$ cat src/rtl/serial_adder_pkg.sv
// Shared definitions for the bit-serial adder: FSM encodings and the timing floor
// set by the fullAdder cell's combinational path.
package serial_adder_pkg;

    localparam logic [1:0] IDLE = 2'd0;
    localparam logic [1:0] ADD  = 2'd1;
    localparam logic [1:0] DONE = 2'd2;

    // Two XOR stages of 50 units each, with margin for clock-to-q and setup.
    localparam int SERIAL_ADDER_MIN_PERIOD = 200;

    function automatic logic is_last_bit(input int unsigned count, input int unsigned width);
        return count == width - 1;
    endfunction

endpackage

$ cat src/rtl/fullAdder.sv
// Single-bit full adder cell; the only arithmetic in the serial adder datapath.
module fullAdder (
    output logic sum,
    output logic carryout,
    input  logic a,
    input  logic b,
    input  logic carryin
);

    logic half_sum;

    assign half_sum = a ^ b;
    assign sum      = half_sum ^ carryin;
    assign carryout = (a & b) | (carryin & half_sum);

endmodule

$ cat src/rtl/serial_adder.sv
// Bit-serial WIDTH-bit adder: captures operands, then adds one bit per clock LSB first
// through a single fullAdder, holding the registered result until the next completes.
module serial_adder
    import serial_adder_pkg::*;
#(
    parameter int WIDTH = 8
) (
    input  logic             clk,
    input  logic             rst_n,
    input  logic             start,
    input  logic [WIDTH-1:0] a,
    input  logic [WIDTH-1:0] b,
    input  logic             carryin,
    output logic             ready,
    output logic             done,
    output logic [WIDTH-1:0] sum,
    output logic             carryout,
    output logic             overflow
);

    localparam int CNT_W = (WIDTH > 1) ? $clog2(WIDTH) : 1;

    logic [1:0]       state;
    logic [CNT_W-1:0] count;
    logic             carry_q;
    logic [WIDTH-1:0] op_a;
    logic [WIDTH-1:0] op_b;
    logic [WIDTH-1:0] sum_sr;
    logic [WIDTH-1:0] sum_next;
    logic             fa_sum;
    logic             fa_cout;
    logic             last_bit;

    fullAdder u_fa (
        .sum      (fa_sum),
        .carryout (fa_cout),
        .a        (op_a[0]),
        .b        (op_b[0]),
        .carryin  (carry_q)
    );

    assign sum_next = {fa_sum, sum_sr[WIDTH-1:1]};
    assign last_bit = is_last_bit(32'(count), 32'(WIDTH));
    assign ready    = (state != ADD);
    assign done     = (state == DONE);

    // NOTE: non-blocking assignments throughout, so every register samples pre-edge values
    // and the shift registers, carry FF and result regs update together without ordering races.
    // The operand/sum shift registers are ordinary flops, so clearing them on reset is cheap.
    always_ff @(posedge clk or negedge rst_n) begin
        if (!rst_n) begin
            state    <= IDLE;
            count    <= '0;
            carry_q  <= 1'b0;
            op_a     <= '0;
            op_b     <= '0;
            sum_sr   <= '0;
            sum      <= '0;
            carryout <= 1'b0;
            overflow <= 1'b0;
        end else begin
            case (state)
                IDLE, DONE: begin
                    if (start) begin
                        op_a    <= a;
                        op_b    <= b;
                        carry_q <= carryin;
                        count   <= '0;
                        state   <= ADD;
                    end else begin
                        state <= IDLE;
                    end
                end
                ADD: begin
                    op_a    <= op_a >> 1;
                    op_b    <= op_b >> 1;
                    sum_sr  <= sum_next;
                    carry_q <= fa_cout;
                    if (last_bit) begin
                        // carry_q here is the carry into the MSB.
                        sum      <= sum_next;
                        carryout <= fa_cout;
                        overflow <= carry_q ^ fa_cout;
                        state    <= DONE;
                    end else begin
                        count <= count + CNT_W'(1);
                    end
                end
                default: state <= IDLE;
            endcase
        end
    end

endmodule

$ cat config.mk
export PLATFORM = asap7
export DESIGN_NAME = serial_adder
export DESIGN_NICKNAME = d
export VERILOG_FILES = /design/src/rtl/serial_adder_pkg.sv /design/src/rtl/fullAdder.sv /design/src/rtl/serial_adder.sv
export SDC_FILE = /design/constraint.sdc
export NUM_CORES = 1
export LEC_CHECK = 0
export ABC_AREA = 1
export ABC_CLOCK_PERIOD_IN_PS = 310
export BUFFER_PORTS_ARGS = -buffer_cell BUFx4_ASAP7_75t_R
export CORE_UTILIZATION = 30
export CORNER = TC
export DETAILED_ROUTE_END_ITERATION = 16
export GPL_ROUTABILITY_DRIVEN = 0
export PLACE_DENSITY = 0.57
export SLEW_MARGIN = 20
export SYNTH_ARGS = -nofsm -noshare
export SYNTH_HDL_FRONTEND = slang
export SYNTH_SLANG_ARGS = --single-unit
export TNS_END_PERCENT = 20
$ cat constraint.sdc
# times in ps, capacitances in fF
create_clock -name clk -period 310 [get_ports clk]
set_input_delay 31 -clock clk [delete_from_list [all_inputs] [get_ports clk]]
set_output_delay 31 -clock clk [all_outputs]
set_load 1 [all_outputs]
==> results.sh, run 1 <==
export IMPL_ir_drop_v=0.005123
export IMPL_worstPathRequired_ps=279
export IMPL_dr_pass1_iters=3
export IMPL_drc=0
export IMPL_ys_flop_type="DFFASRHQNx1"
export IMPL_nNetsFinal=303
export IMPL_tns_ps=0
export IMPL_via_per_inst=5.008
export IMPL_grt_remaining_overflow=0
export IMPL_end_kind="output pin"
export IMPL_final_area_sq_um=36.70
export IMPL_yosysWarningCount=1
export IMPL_combPwrFrac=0.502
export IMPL_p_sw_mw=0.2993
export IMPL_area_delta_synth_final_pct=29.21
export IMPL_cts_tree="done"
export IMPL_portBuffers=31
export IMPL_cts_root_buffer="BUFx2"
export IMPL_dieArea_sq_um=137.6
export IMPL_grt_use_total=0.04306
export IMPL_synthCells=193
export IMPL_timing_critical_path_from_type="flop"
export IMPL_synth_area_leaders="DFFASRHQNx1, NAND2x1, AOI22x1"
export IMPL_grt_pass1_wl_um=779
export IMPL_min_from="b[0]"
export IMPL_grt_pass1_vias=1786
export IMPL_total_power_mw=0.7115
export IMPL_worst_pin_slew_ps=108.5
export IMPL_synth_seq_cells=39
export IMPL_ant_nets=0
export IMPL_placed_cells=328
export IMPL_netlist_area_sq_um=28.40
export IMPL_outcome="complete, no violations"
export IMPL_fp_row_count=35
export IMPL_chipWidth_um=11.73
export IMPL_timing_max_transition_violations_final=0
export IMPL_powerDensity_nw_per_um2=19390
export IMPL_syn_area_per_cell_sq_um=0.1472
export IMPL_final_util=0.4018
export IMPL_r2r_end="sum[6]$_DFFE_PN0P_"
export IMPL_synth_area_leader_cell="DFFASRHQNx1"
export IMPL_hold_depth=3
export IMPL_arrival_ps=254
export IMPL_clkLatencyLatePin_ps=53
export IMPL_rsz0062_at_grt="false"
export IMPL_m3_length_um=206
export IMPL_cts_sinks=39
export IMPL_finalCritPeriodShare=0.9182
export IMPL_critical_path_class="reg2out"
export IMPL_m4_length_um=27
export IMPL_core_area_sq_um=91.34
export IMPL_synth_top_area_frac=0.5205
export IMPL_die_height_um=11.73
export IMPL_hold_path_class="in2reg"
export IMPL_relSlewSlack=0.6609
export IMPL_pwr_share_clk=0.117
export IMPL_synth_distinct_cells=19
export IMPL_internal_power_mw=0.4122
export IMPL_io_pins=32
export IMPL_reg2reg_from="count[0]$_DFFE_PN0P_"
export IMPL_max_cap_viol_count=0
export IMPL_max_freq_mhz=3513
export IMPL_synthArstFlopShare=1.000
export IMPL_seq_area_sq_um=14.78
export IMPL_htreeDepth=2
export IMPL_final_cell_count_no_fill=353
export IMPL_rrSetupSlack_ps=65
export IMPL_placed_area_sq_um=34.74
export IMPL_fin_skew_ps=4.763
export IMPL_clk_pin_slew_worst_paths_ps=35
export IMPL_hold_end="op_b[0]$_DFFE_PN0P_"
export IMPL_reg2reg_depth=5
export IMPL_p_leak_nw=22.77
export IMPL_start_util=0.3109
export IMPL_drive_gt1_frac=0.2509
export IMPL_crit_fanout=18
export IMPL_grt_start_max_net_pins=40
export IMPL_yosysMostFrequentCell="NAND2x1"
export IMPL_synthTopCellsByCount="NAND2x1, INVx1, DFFASRHQNx1, AOI22x1, NOR2x1"
export IMPL_nFillCells=481
export IMPL_post_route_min_period_ps=284.6
export IMPL_finalWirelength_um=444
export IMPL_wl_m2_um=196
export IMPL_switching_share=0.4206
export IMPL_cts_buffers=5
export IMPL_drt_initial_drc_count=20
export IMPL_cts_buffer_depth=2
export IMPL_hpwl_um=321.1
export IMPL_ys_seq_area_frac=0.5205
export IMPL_n_antenna_cell=0
export IMPL_seq_power_share=0.381
export IMPL_setup_violations=0
export IMPL_multi_input_area_sq_um=10.92
export IMPL_num_vias=1768
export IMPL_finalHoldViolCount=0
export IMPL_wl_per_cell_um=1.258
## final cells by class
class                      instances  area share
multi-input combinational        104      0.2976
timing repair buffer              51      0.1271
inverter                          42     0.05085
clock buffer                       8     0.01947
tie                               39     0.04648
sequential                        39      0.4029
tap                               70     0.05562
## worst max-delay path, cell delays in order, from the launching register on
cell         delay [ps]
DFFASRHQNx1          80
INVx2                20
NAND2x2              17
BUFx3                41
BUFx4                38
## power groups by stage
| stage | sequential, mW | combinational (mW) | clock (mW) |
|---|---|---|---|
| floorplan | 0.272 | 0.303 | 0 |
| global placement | 0.276 | 0.356 | 0 |
| detailed placement | 0.277 | 0.358 | 0 |
| CTS | 0.272 | 0.362 | 0.0847 |
| global route | 0.276 | 0.381 | 0.0888 |
| finish | 0.271 | 0.357 | 0.0831 |
## what timing repair did
item | CTS | global route
hold buffers | 16 | 1
setup buffers | 0 | 0
endpoints found under the hold margin | 54 | 1
gates resized for setup | 0 | 0
## stage by stage
stage,hold WS (ps),worst slack (ps)
2_1_floorplan,9.837,83.46
3_3_place_gp,54.04,69.97
3_5_place_dp,53.80,67.23
4_1_cts,0.8184,24.71
5_1_grt,1.114,15.71
6_report,3.872,25.37
## registers in the layout (all words and copies together) (netlist names)
name and flops:
sum_sr 7, op_b 8, state 2, count 3
overflow 1, carryout 1, carry_q 1, sum 8
op_a 8
## placed cells by master, fill, tap and decap left out
| cell type | instances |
|---|---|
| AO21x1 | 7 |
| NAND2x1 | 44 |
| DFFASRHQNx1 | 39 |
| INVx2 | 2 |
| BUFx4 | 31 |
| OAI21x1 | 11 |
| AO22x2 | 2 |
| OR3x1 | 2 |
| BUFx3 | 3 |
| NOR2x1 | 12 |
| TIEHIx1 | 39 |
| AOI21x1 | 3 |
| INVx1 | 40 |
| XOR2x2 | 1 |
| AND2x2 | 2 |
| AOI22x1 | 14 |
| BUFx10 | 1 |
| NOR2x2 | 3 |
| NAND2x2 | 2 |
| FAx1 | 1 |
| BUFx2 | 24 |
## layer usage
metal  GRT usage  share of wire  vias up
M1             -              -      720
M4       0.01940          0.061       16
M5       0.01217          0.029        0
M3       0.08279           0.46       50
M2       0.09692           0.44      982
M6             0              0        0
M7             0              0        -
## cells by family after synthesis
family,synth area share
buf+inv,0.09343
other cells,0.001540
simple gates,0.2105
flops,0.5205
fa+ha+maj,0.007187
compound gates,0.1612
xor+xnor,0.005647
## how the worst max path moves through the flow
stage / start / slack, ps / to
6_report: state[0]$_DFFE_PN0P_ / 25 / ready
3_5_place_dp: count[0]$_DFFE_PN0P_ / 67 / sum[5]$_DFFE_PN0P_
2_1_floorplan: state[1]$_DFFE_PN0P_ / 83 / carry_q$_DFFE_PN0P_
5_1_grt: state[0]$_DFFE_PN0P_ / 16 / ready
3_3_place_gp: count[0]$_DFFE_PN0P_ / 70 / sum[5]$_DFFE_PN0P_
4_1_cts: state[0]$_DFFE_PN0P_ / 25 / ready
(Power assumes the default switching activity.)
==> run 2, diff against run 1 <==
--- a/config.mk
+++ b/config.mk
@@ -8,11 +8,13 @@
 export ABC_AREA = 1
 export ABC_CLOCK_PERIOD_IN_PS = 310
 export BUFFER_PORTS_ARGS = -buffer_cell BUFx4_ASAP7_75t_R
+export CAP_MARGIN = 10
 export CORE_UTILIZATION = 30
 export CORNER = TC
 export DETAILED_ROUTE_END_ITERATION = 16
 export GPL_ROUTABILITY_DRIVEN = 0
 export PLACE_DENSITY = 0.57
+export RECOVER_POWER = 100
 export SLEW_MARGIN = 20
 export SYNTH_ARGS = -nofsm -noshare
 export SYNTH_HDL_FRONTEND = slang
==> results.sh, run 2 (same netlist as run 1, synthesis figures left out) <==
export IMPL_outcome="complete, no violations"
export IMPL_start_util=0.3109
export IMPL_hpwl_um=321.1
export IMPL_portBuffers=31
export IMPL_worst_pin_slew_ps=204.6
export IMPL_grt_pass1_wl_um=779
export IMPL_io_pins=32
export IMPL_final_cell_mix="NAND2x1, INVx1, DFFASRHQNx1, TIEHIx1, BUFx4"
export IMPL_finalWirelength_um=447
export IMPL_htreeDepth=2
export IMPL_holdWs_ps=3.850
export IMPL_crit_fanout=21
export IMPL_area_delta_synth_final_pct=28.49
export IMPL_post_route_min_period_ps=288.6
export IMPL_grt_remaining_overflow=0
export IMPL_drt_initial_drc_count=17
export IMPL_grt_use_total=0.04306
export IMPL_reg2reg_from="count[0]$_DFFE_PN0P_"
export IMPL_drc=0
export IMPL_max_cap_viol_count=0
export IMPL_placed_area_sq_um=34.74
export IMPL_timing_max_transition_violations_final=0
export IMPL_dieArea_sq_um=137.6
export IMPL_cts_hold_fix_buffers=16
export IMPL_core_area_sq_um=91.34
export IMPL_clkLatencyLatePin_ps=53
export IMPL_die_height_um=11.73
export IMPL_cts_sinks=39
export IMPL_rsz0062_at_grt="false"
export IMPL_fp_row_count=35
export IMPL_grt_pass1_vias=1786
export IMPL_ir_drop_v=0.005068
export IMPL_grt_start_max_net_pins=40
export IMPL_top_regs="op_a x8, op_b x8, sum x8"
export IMPL_worstPathRequired_ps=343
export IMPL_ant_nets=0
export IMPL_n_antenna_cell=0
export IMPL_nFillCells=484
export IMPL_via_per_inst=5.042
export IMPL_critical_path_class="reg2reg"
export IMPL_fin_skew_ps=4.631
export IMPL_final_area_sq_um=36.49
export IMPL_hold_path_class="in2reg"
export IMPL_cts_buffers=5
export IMPL_drive_gt1_frac=0.2332
export IMPL_wl_per_cell_um=1.266
export IMPL_finalCritPeriodShare=0.9310
export IMPL_setup_violations=0
export IMPL_end_kind="flop"
export IMPL_timing_critical_path_from_type="flop"
export IMPL_nNetsFinal=303
export IMPL_final_common_cell="NAND2x1"
export IMPL_p_leak_nw=22.41
export IMPL_cts_buffer_depth=2
export IMPL_max_freq_mhz=3465
export IMPL_dr_pass1_iters=3
export IMPL_cts_resized=0
export IMPL_arrival_ps=321
export IMPL_critPathLaunch="count[0]$_DFFE_PN0P_"
export IMPL_cts_tree="done"
export IMPL_powerDensity_nw_per_um2=19360
export IMPL_post_cts_setup_buffer_count=0
export IMPL_cts_root_buffer="BUFx2"
export IMPL_finalHoldViolCount=0
export IMPL_min_from="b[0]"
export IMPL_relSlewSlack=0.3605
export IMPL_clk_pin_slew_worst_paths_ps=34
export IMPL_num_vias=1780
export IMPL_total_power_mw=0.7064
export IMPL_chipWidth_um=11.73
export IMPL_tns_ps=0
==> run 2: cell types whose count changed in the layout (fill, tap and decap cells not counted) <==
cell,previous run,this run
NOR2x1,12,14
INVx2,2,1
NOR2x2,3,1
INVx1,40,41
BUFx3,3,2
BUFx4,31,30
AO22x1,0,2
AO22x2,2,0
BUFx2,24,26
==> run 2: area by class of cell <==
cell class	count	area [sq um]	area share
Sequential cell	39	14.78	0.4051
Multi-Input combinational cell	104	10.77	0.2952
Timing Repair Buffer	51	4.622	0.1266
Tap cell	70	2.041	0.05593
Inverter	42	1.852	0.05074
Tie cell	39	1.706	0.04674
Clock buffer	8	0.7144	0.01958
==> run 2: where the power goes <==
| part | switching [mW] | internal [mW] | leakage, nW |
|---|---|---|---|
| clock | 0.0468 | 0.0362 | 0.784 |
| combinational | 0.211 | 0.142 | 15.2 |
| sequential | 0.0382 | 0.232 | 6.41 |
==> run 2: critical path: stages, from the launching register on <==
cell and delay (ps):
DFFASRHQNx1 78, NOR2x1 27, NAND2x1 22, NOR2x1 95, NAND2x1 27, OAI21x1 13
==> run 2: routing by layer <==
layer	GRT usage	up-vias	wire, um
M1	-	720	-
M2	0.09692	994	199
M3	0.08279	50	207
M4	0.01940	16	26
M5	0.01217	0	13
M6	0	0	0
M7	0	-	0
==> run 2: path summary, 6_finish.rpt <==
| check | cells after the start | slack, ps | endpoint |
|---|---|---|---|
| worst max-delay path | 5 | 21 | sum[6]$_DFFE_PN0P_ |
| worst min-delay path | 3 | 4 | op_b[0]$_DFFE_PN0P_ |
| worst max register to register | 5 | 21 | sum[6]$_DFFE_PN0P_ |
| worst min register to register | 1 | 54 | sum[0]$_DFFE_PN0P_ |
| max in group asynchronous | 2 | 254 | op_a[2]$_DFFE_PN0P_ |
| min in group asynchronous | 2 | 21 | sum_sr[1]$_DFFE_PN0P_ |
==> run 2: per-stage QoR <==
step | cells | utilization | setup WS, ps
finish | 353 | 0.3995 | 21.40
floorplan | 231 | - | 83.46
detailed placement | 328 | 0.3804 | 67.23
CTS | 352 | 0.4010 | 24.71
global route | 353 | 0.3995 | 9.724
global placement | 328 | 0.3804 | 69.97
==> run 3, diff against run 2 <==
--- a/config.mk
+++ b/config.mk
@@ -11,11 +11,12 @@
 export CAP_MARGIN = 10
 export CORE_UTILIZATION = 30
 export CORNER = TC
+export CTS_BUF_LIST = BUFx8_ASAP7_75t_R
 export DETAILED_ROUTE_END_ITERATION = 16
 export GPL_ROUTABILITY_DRIVEN = 0
 export PLACE_DENSITY = 0.57
 export RECOVER_POWER = 100
-export SLEW_MARGIN = 20
+export SLEW_MARGIN = 0
 export SYNTH_ARGS = -nofsm -noshare
 export SYNTH_HDL_FRONTEND = slang
 export SYNTH_SLANG_ARGS = --single-unit
==> results.sh, run 3 (same netlist as run 1, synthesis figures left out) <==
export IMPL_chipWidth_um=11.73
export IMPL_cts_hold_fix_buffers=0
export IMPL_core_area_sq_um=91.34
export IMPL_cp_cell_sequence="NAND2x1 -> BUFx2 -> BUFx4"
export IMPL_grt_start_max_net_pins=40
export IMPL_drt_initial_drc_count=10
export IMPL_crit_end="ready"
export IMPL_cts_tree="done"
export IMPL_start_util=0.3109
export IMPL_fin_skew_ps=1.942
export IMPL_cts_sinks=39
export IMPL_num_vias=1697
export IMPL_critical_path_class="reg2out"
export IMPL_n_antenna_cell=0
export IMPL_multi_input_area_sq_um=10.77
export IMPL_p_leak_nw=21.76
export IMPL_drc=0
export IMPL_dieArea_sq_um=137.6
export IMPL_cp_slowest_cell="DFFASRHQNx1"
export IMPL_cts_resized=0
export IMPL_clk_pin_slew_worst_paths_ps=15
export IMPL_seq_area_sq_um=14.78
export IMPL_hpwl_um=321.1
export IMPL_cts_buffers=5
export IMPL_rrSetupSlack_ps=61
export IMPL_final_area_sq_um=35.56
export IMPL_nNetsFinal=286
export IMPL_end_kind="output pin"
export IMPL_grt_pass1_wl_um=756
export IMPL_worstPathRequired_ps=279
export IMPL_finalHoldViolCount=0
export IMPL_slowest_delay_ps=74
export IMPL_reg2reg_from="state[1]$_DFFE_PN0P_"
export IMPL_finalCritPeriodShare=0.9255
export IMPL_arrival_ps=256
export IMPL_htreeDepth=2
export IMPL_drive_gt1_frac=0.1805
export IMPL_hold_path_class="in2reg"
export IMPL_top_regs="op_a x8, op_b x8, sum x8"
export IMPL_placed_cells=328
export IMPL_final_util=0.3893
export IMPL_cts_buffer_depth=2
export IMPL_tns_ps=0
export IMPL_r2r_end="op_a[6]$_DFFE_PN0P_"
export IMPL_final_cell_count_no_fill=336
export IMPL_setup_violations=0
export IMPL_relSlewSlack=0.4636
export IMPL_io_pins=32
export IMPL_post_cts_setup_buffer_count=0
export IMPL_ant_nets=0
export IMPL_final_cell_mix="NAND2x1, INVx1, DFFASRHQNx1, TIEHIx1, BUFx4"
export IMPL_nFillCells=477
export IMPL_total_power_mw=0.7265
export IMPL_pre_cts_ws_ps=67.23
export IMPL_finalWirelength_um=438
export IMPL_wl_per_cell_um=1.304
export IMPL_final_common_cell="NAND2x1"
export IMPL_portBuffers=31
export IMPL_holdWs_ps=10.01
export IMPL_fp_row_count=35
export IMPL_timing_max_transition_violations_final=0
export IMPL_grt_use_total=0.04197
export IMPL_via_per_inst=5.051
export IMPL_fin_ws_ps=23.09
export IMPL_grt_pass1_vias=1728
export IMPL_timing_critical_path_from_type="flop"
export IMPL_outcome="complete, no violations"
export IMPL_post_route_min_period_ps=286.9
export IMPL_ir_drop_v=0.004828
export IMPL_crit_fanout=18
export IMPL_cts_root_buffer="BUFx8"
export IMPL_rsz0062_at_grt="false"
export IMPL_grt_remaining_overflow=0
export IMPL_max_cap_viol_count=0
export IMPL_dr_pass1_iters=2
export IMPL_max_freq_mhz=3485
export IMPL_placed_area_sq_um=34.74
export IMPL_critPathLaunch="state[1]$_DFFE_PN0P_"
export IMPL_worst_pin_slew_ps=171.7
export IMPL_die_height_um=11.73
export IMPL_clkLatencyLatePin_ps=47
export IMPL_powerDensity_nw_per_um2=20430
export IMPL_reg2reg_depth=5
export IMPL_area_delta_synth_final_pct=25.20
==> run 3: worst min path at each step <==
stage          slack [ps]  start                     to  cells after the start
4_1_cts                 2  rst_n  sum_sr[1]$_DFFE_PN0P_                      1
2_1_floorplan          10  rst_n    carry_q$_DFFE_PN0P_                      0
3_3_place_gp           54  rst_n     sum[0]$_DFFE_PN0P_                      1
5_1_grt                 9   a[2]    op_a[2]$_DFFE_PN0P_                      3
3_5_place_dp           54  rst_n  sum_sr[1]$_DFFE_PN0P_                      1
6_report               10   a[1]    op_a[1]$_DFFE_PN0P_                      3
==> run 3: worst max-delay path, delay by kind of cell (launching register included) <==
kind                   cells  cell delay, ps
buffers and inverters      2             100
flip-flops                 1              74
AND/OR/NAND/NOR            1              32
==> run 3: report_power, final <==
part	switching, mW	internal, mW	total [mW]
Clock	0.0489	0.0569	0.106
Sequential	0.0384	0.234	0.272
Combinational	0.211	0.138	0.349
Total	0.298	0.428	0.727
==> run 3: metal layers <==
layer | wire, um | up-vias | GRT usage | part of all wire
M1 | - | 686 | - | -
M2 | 191 | 946 | 0.09530 | 0.44
M3 | 204 | 52 | 0.07919 | 0.47
M4 | 32 | 13 | 0.02116 | 0.073
M5 | 11 | 0 | 0.01065 | 0.025
M6 | 0 | 0 | 0 | 0
M7 | 0 | - | 0 | 0
==> run 3: layout make-up <==
cell class,instances,area share
multi-input cells,104,0.3030
tie cells,39,0.04797
clock inverters,3,0.004100
clock buffers,5,0.02460
repair buffers,34,0.09471
well taps,70,0.05740
inverters,42,0.05248
flip-flops and latches,39,0.4157
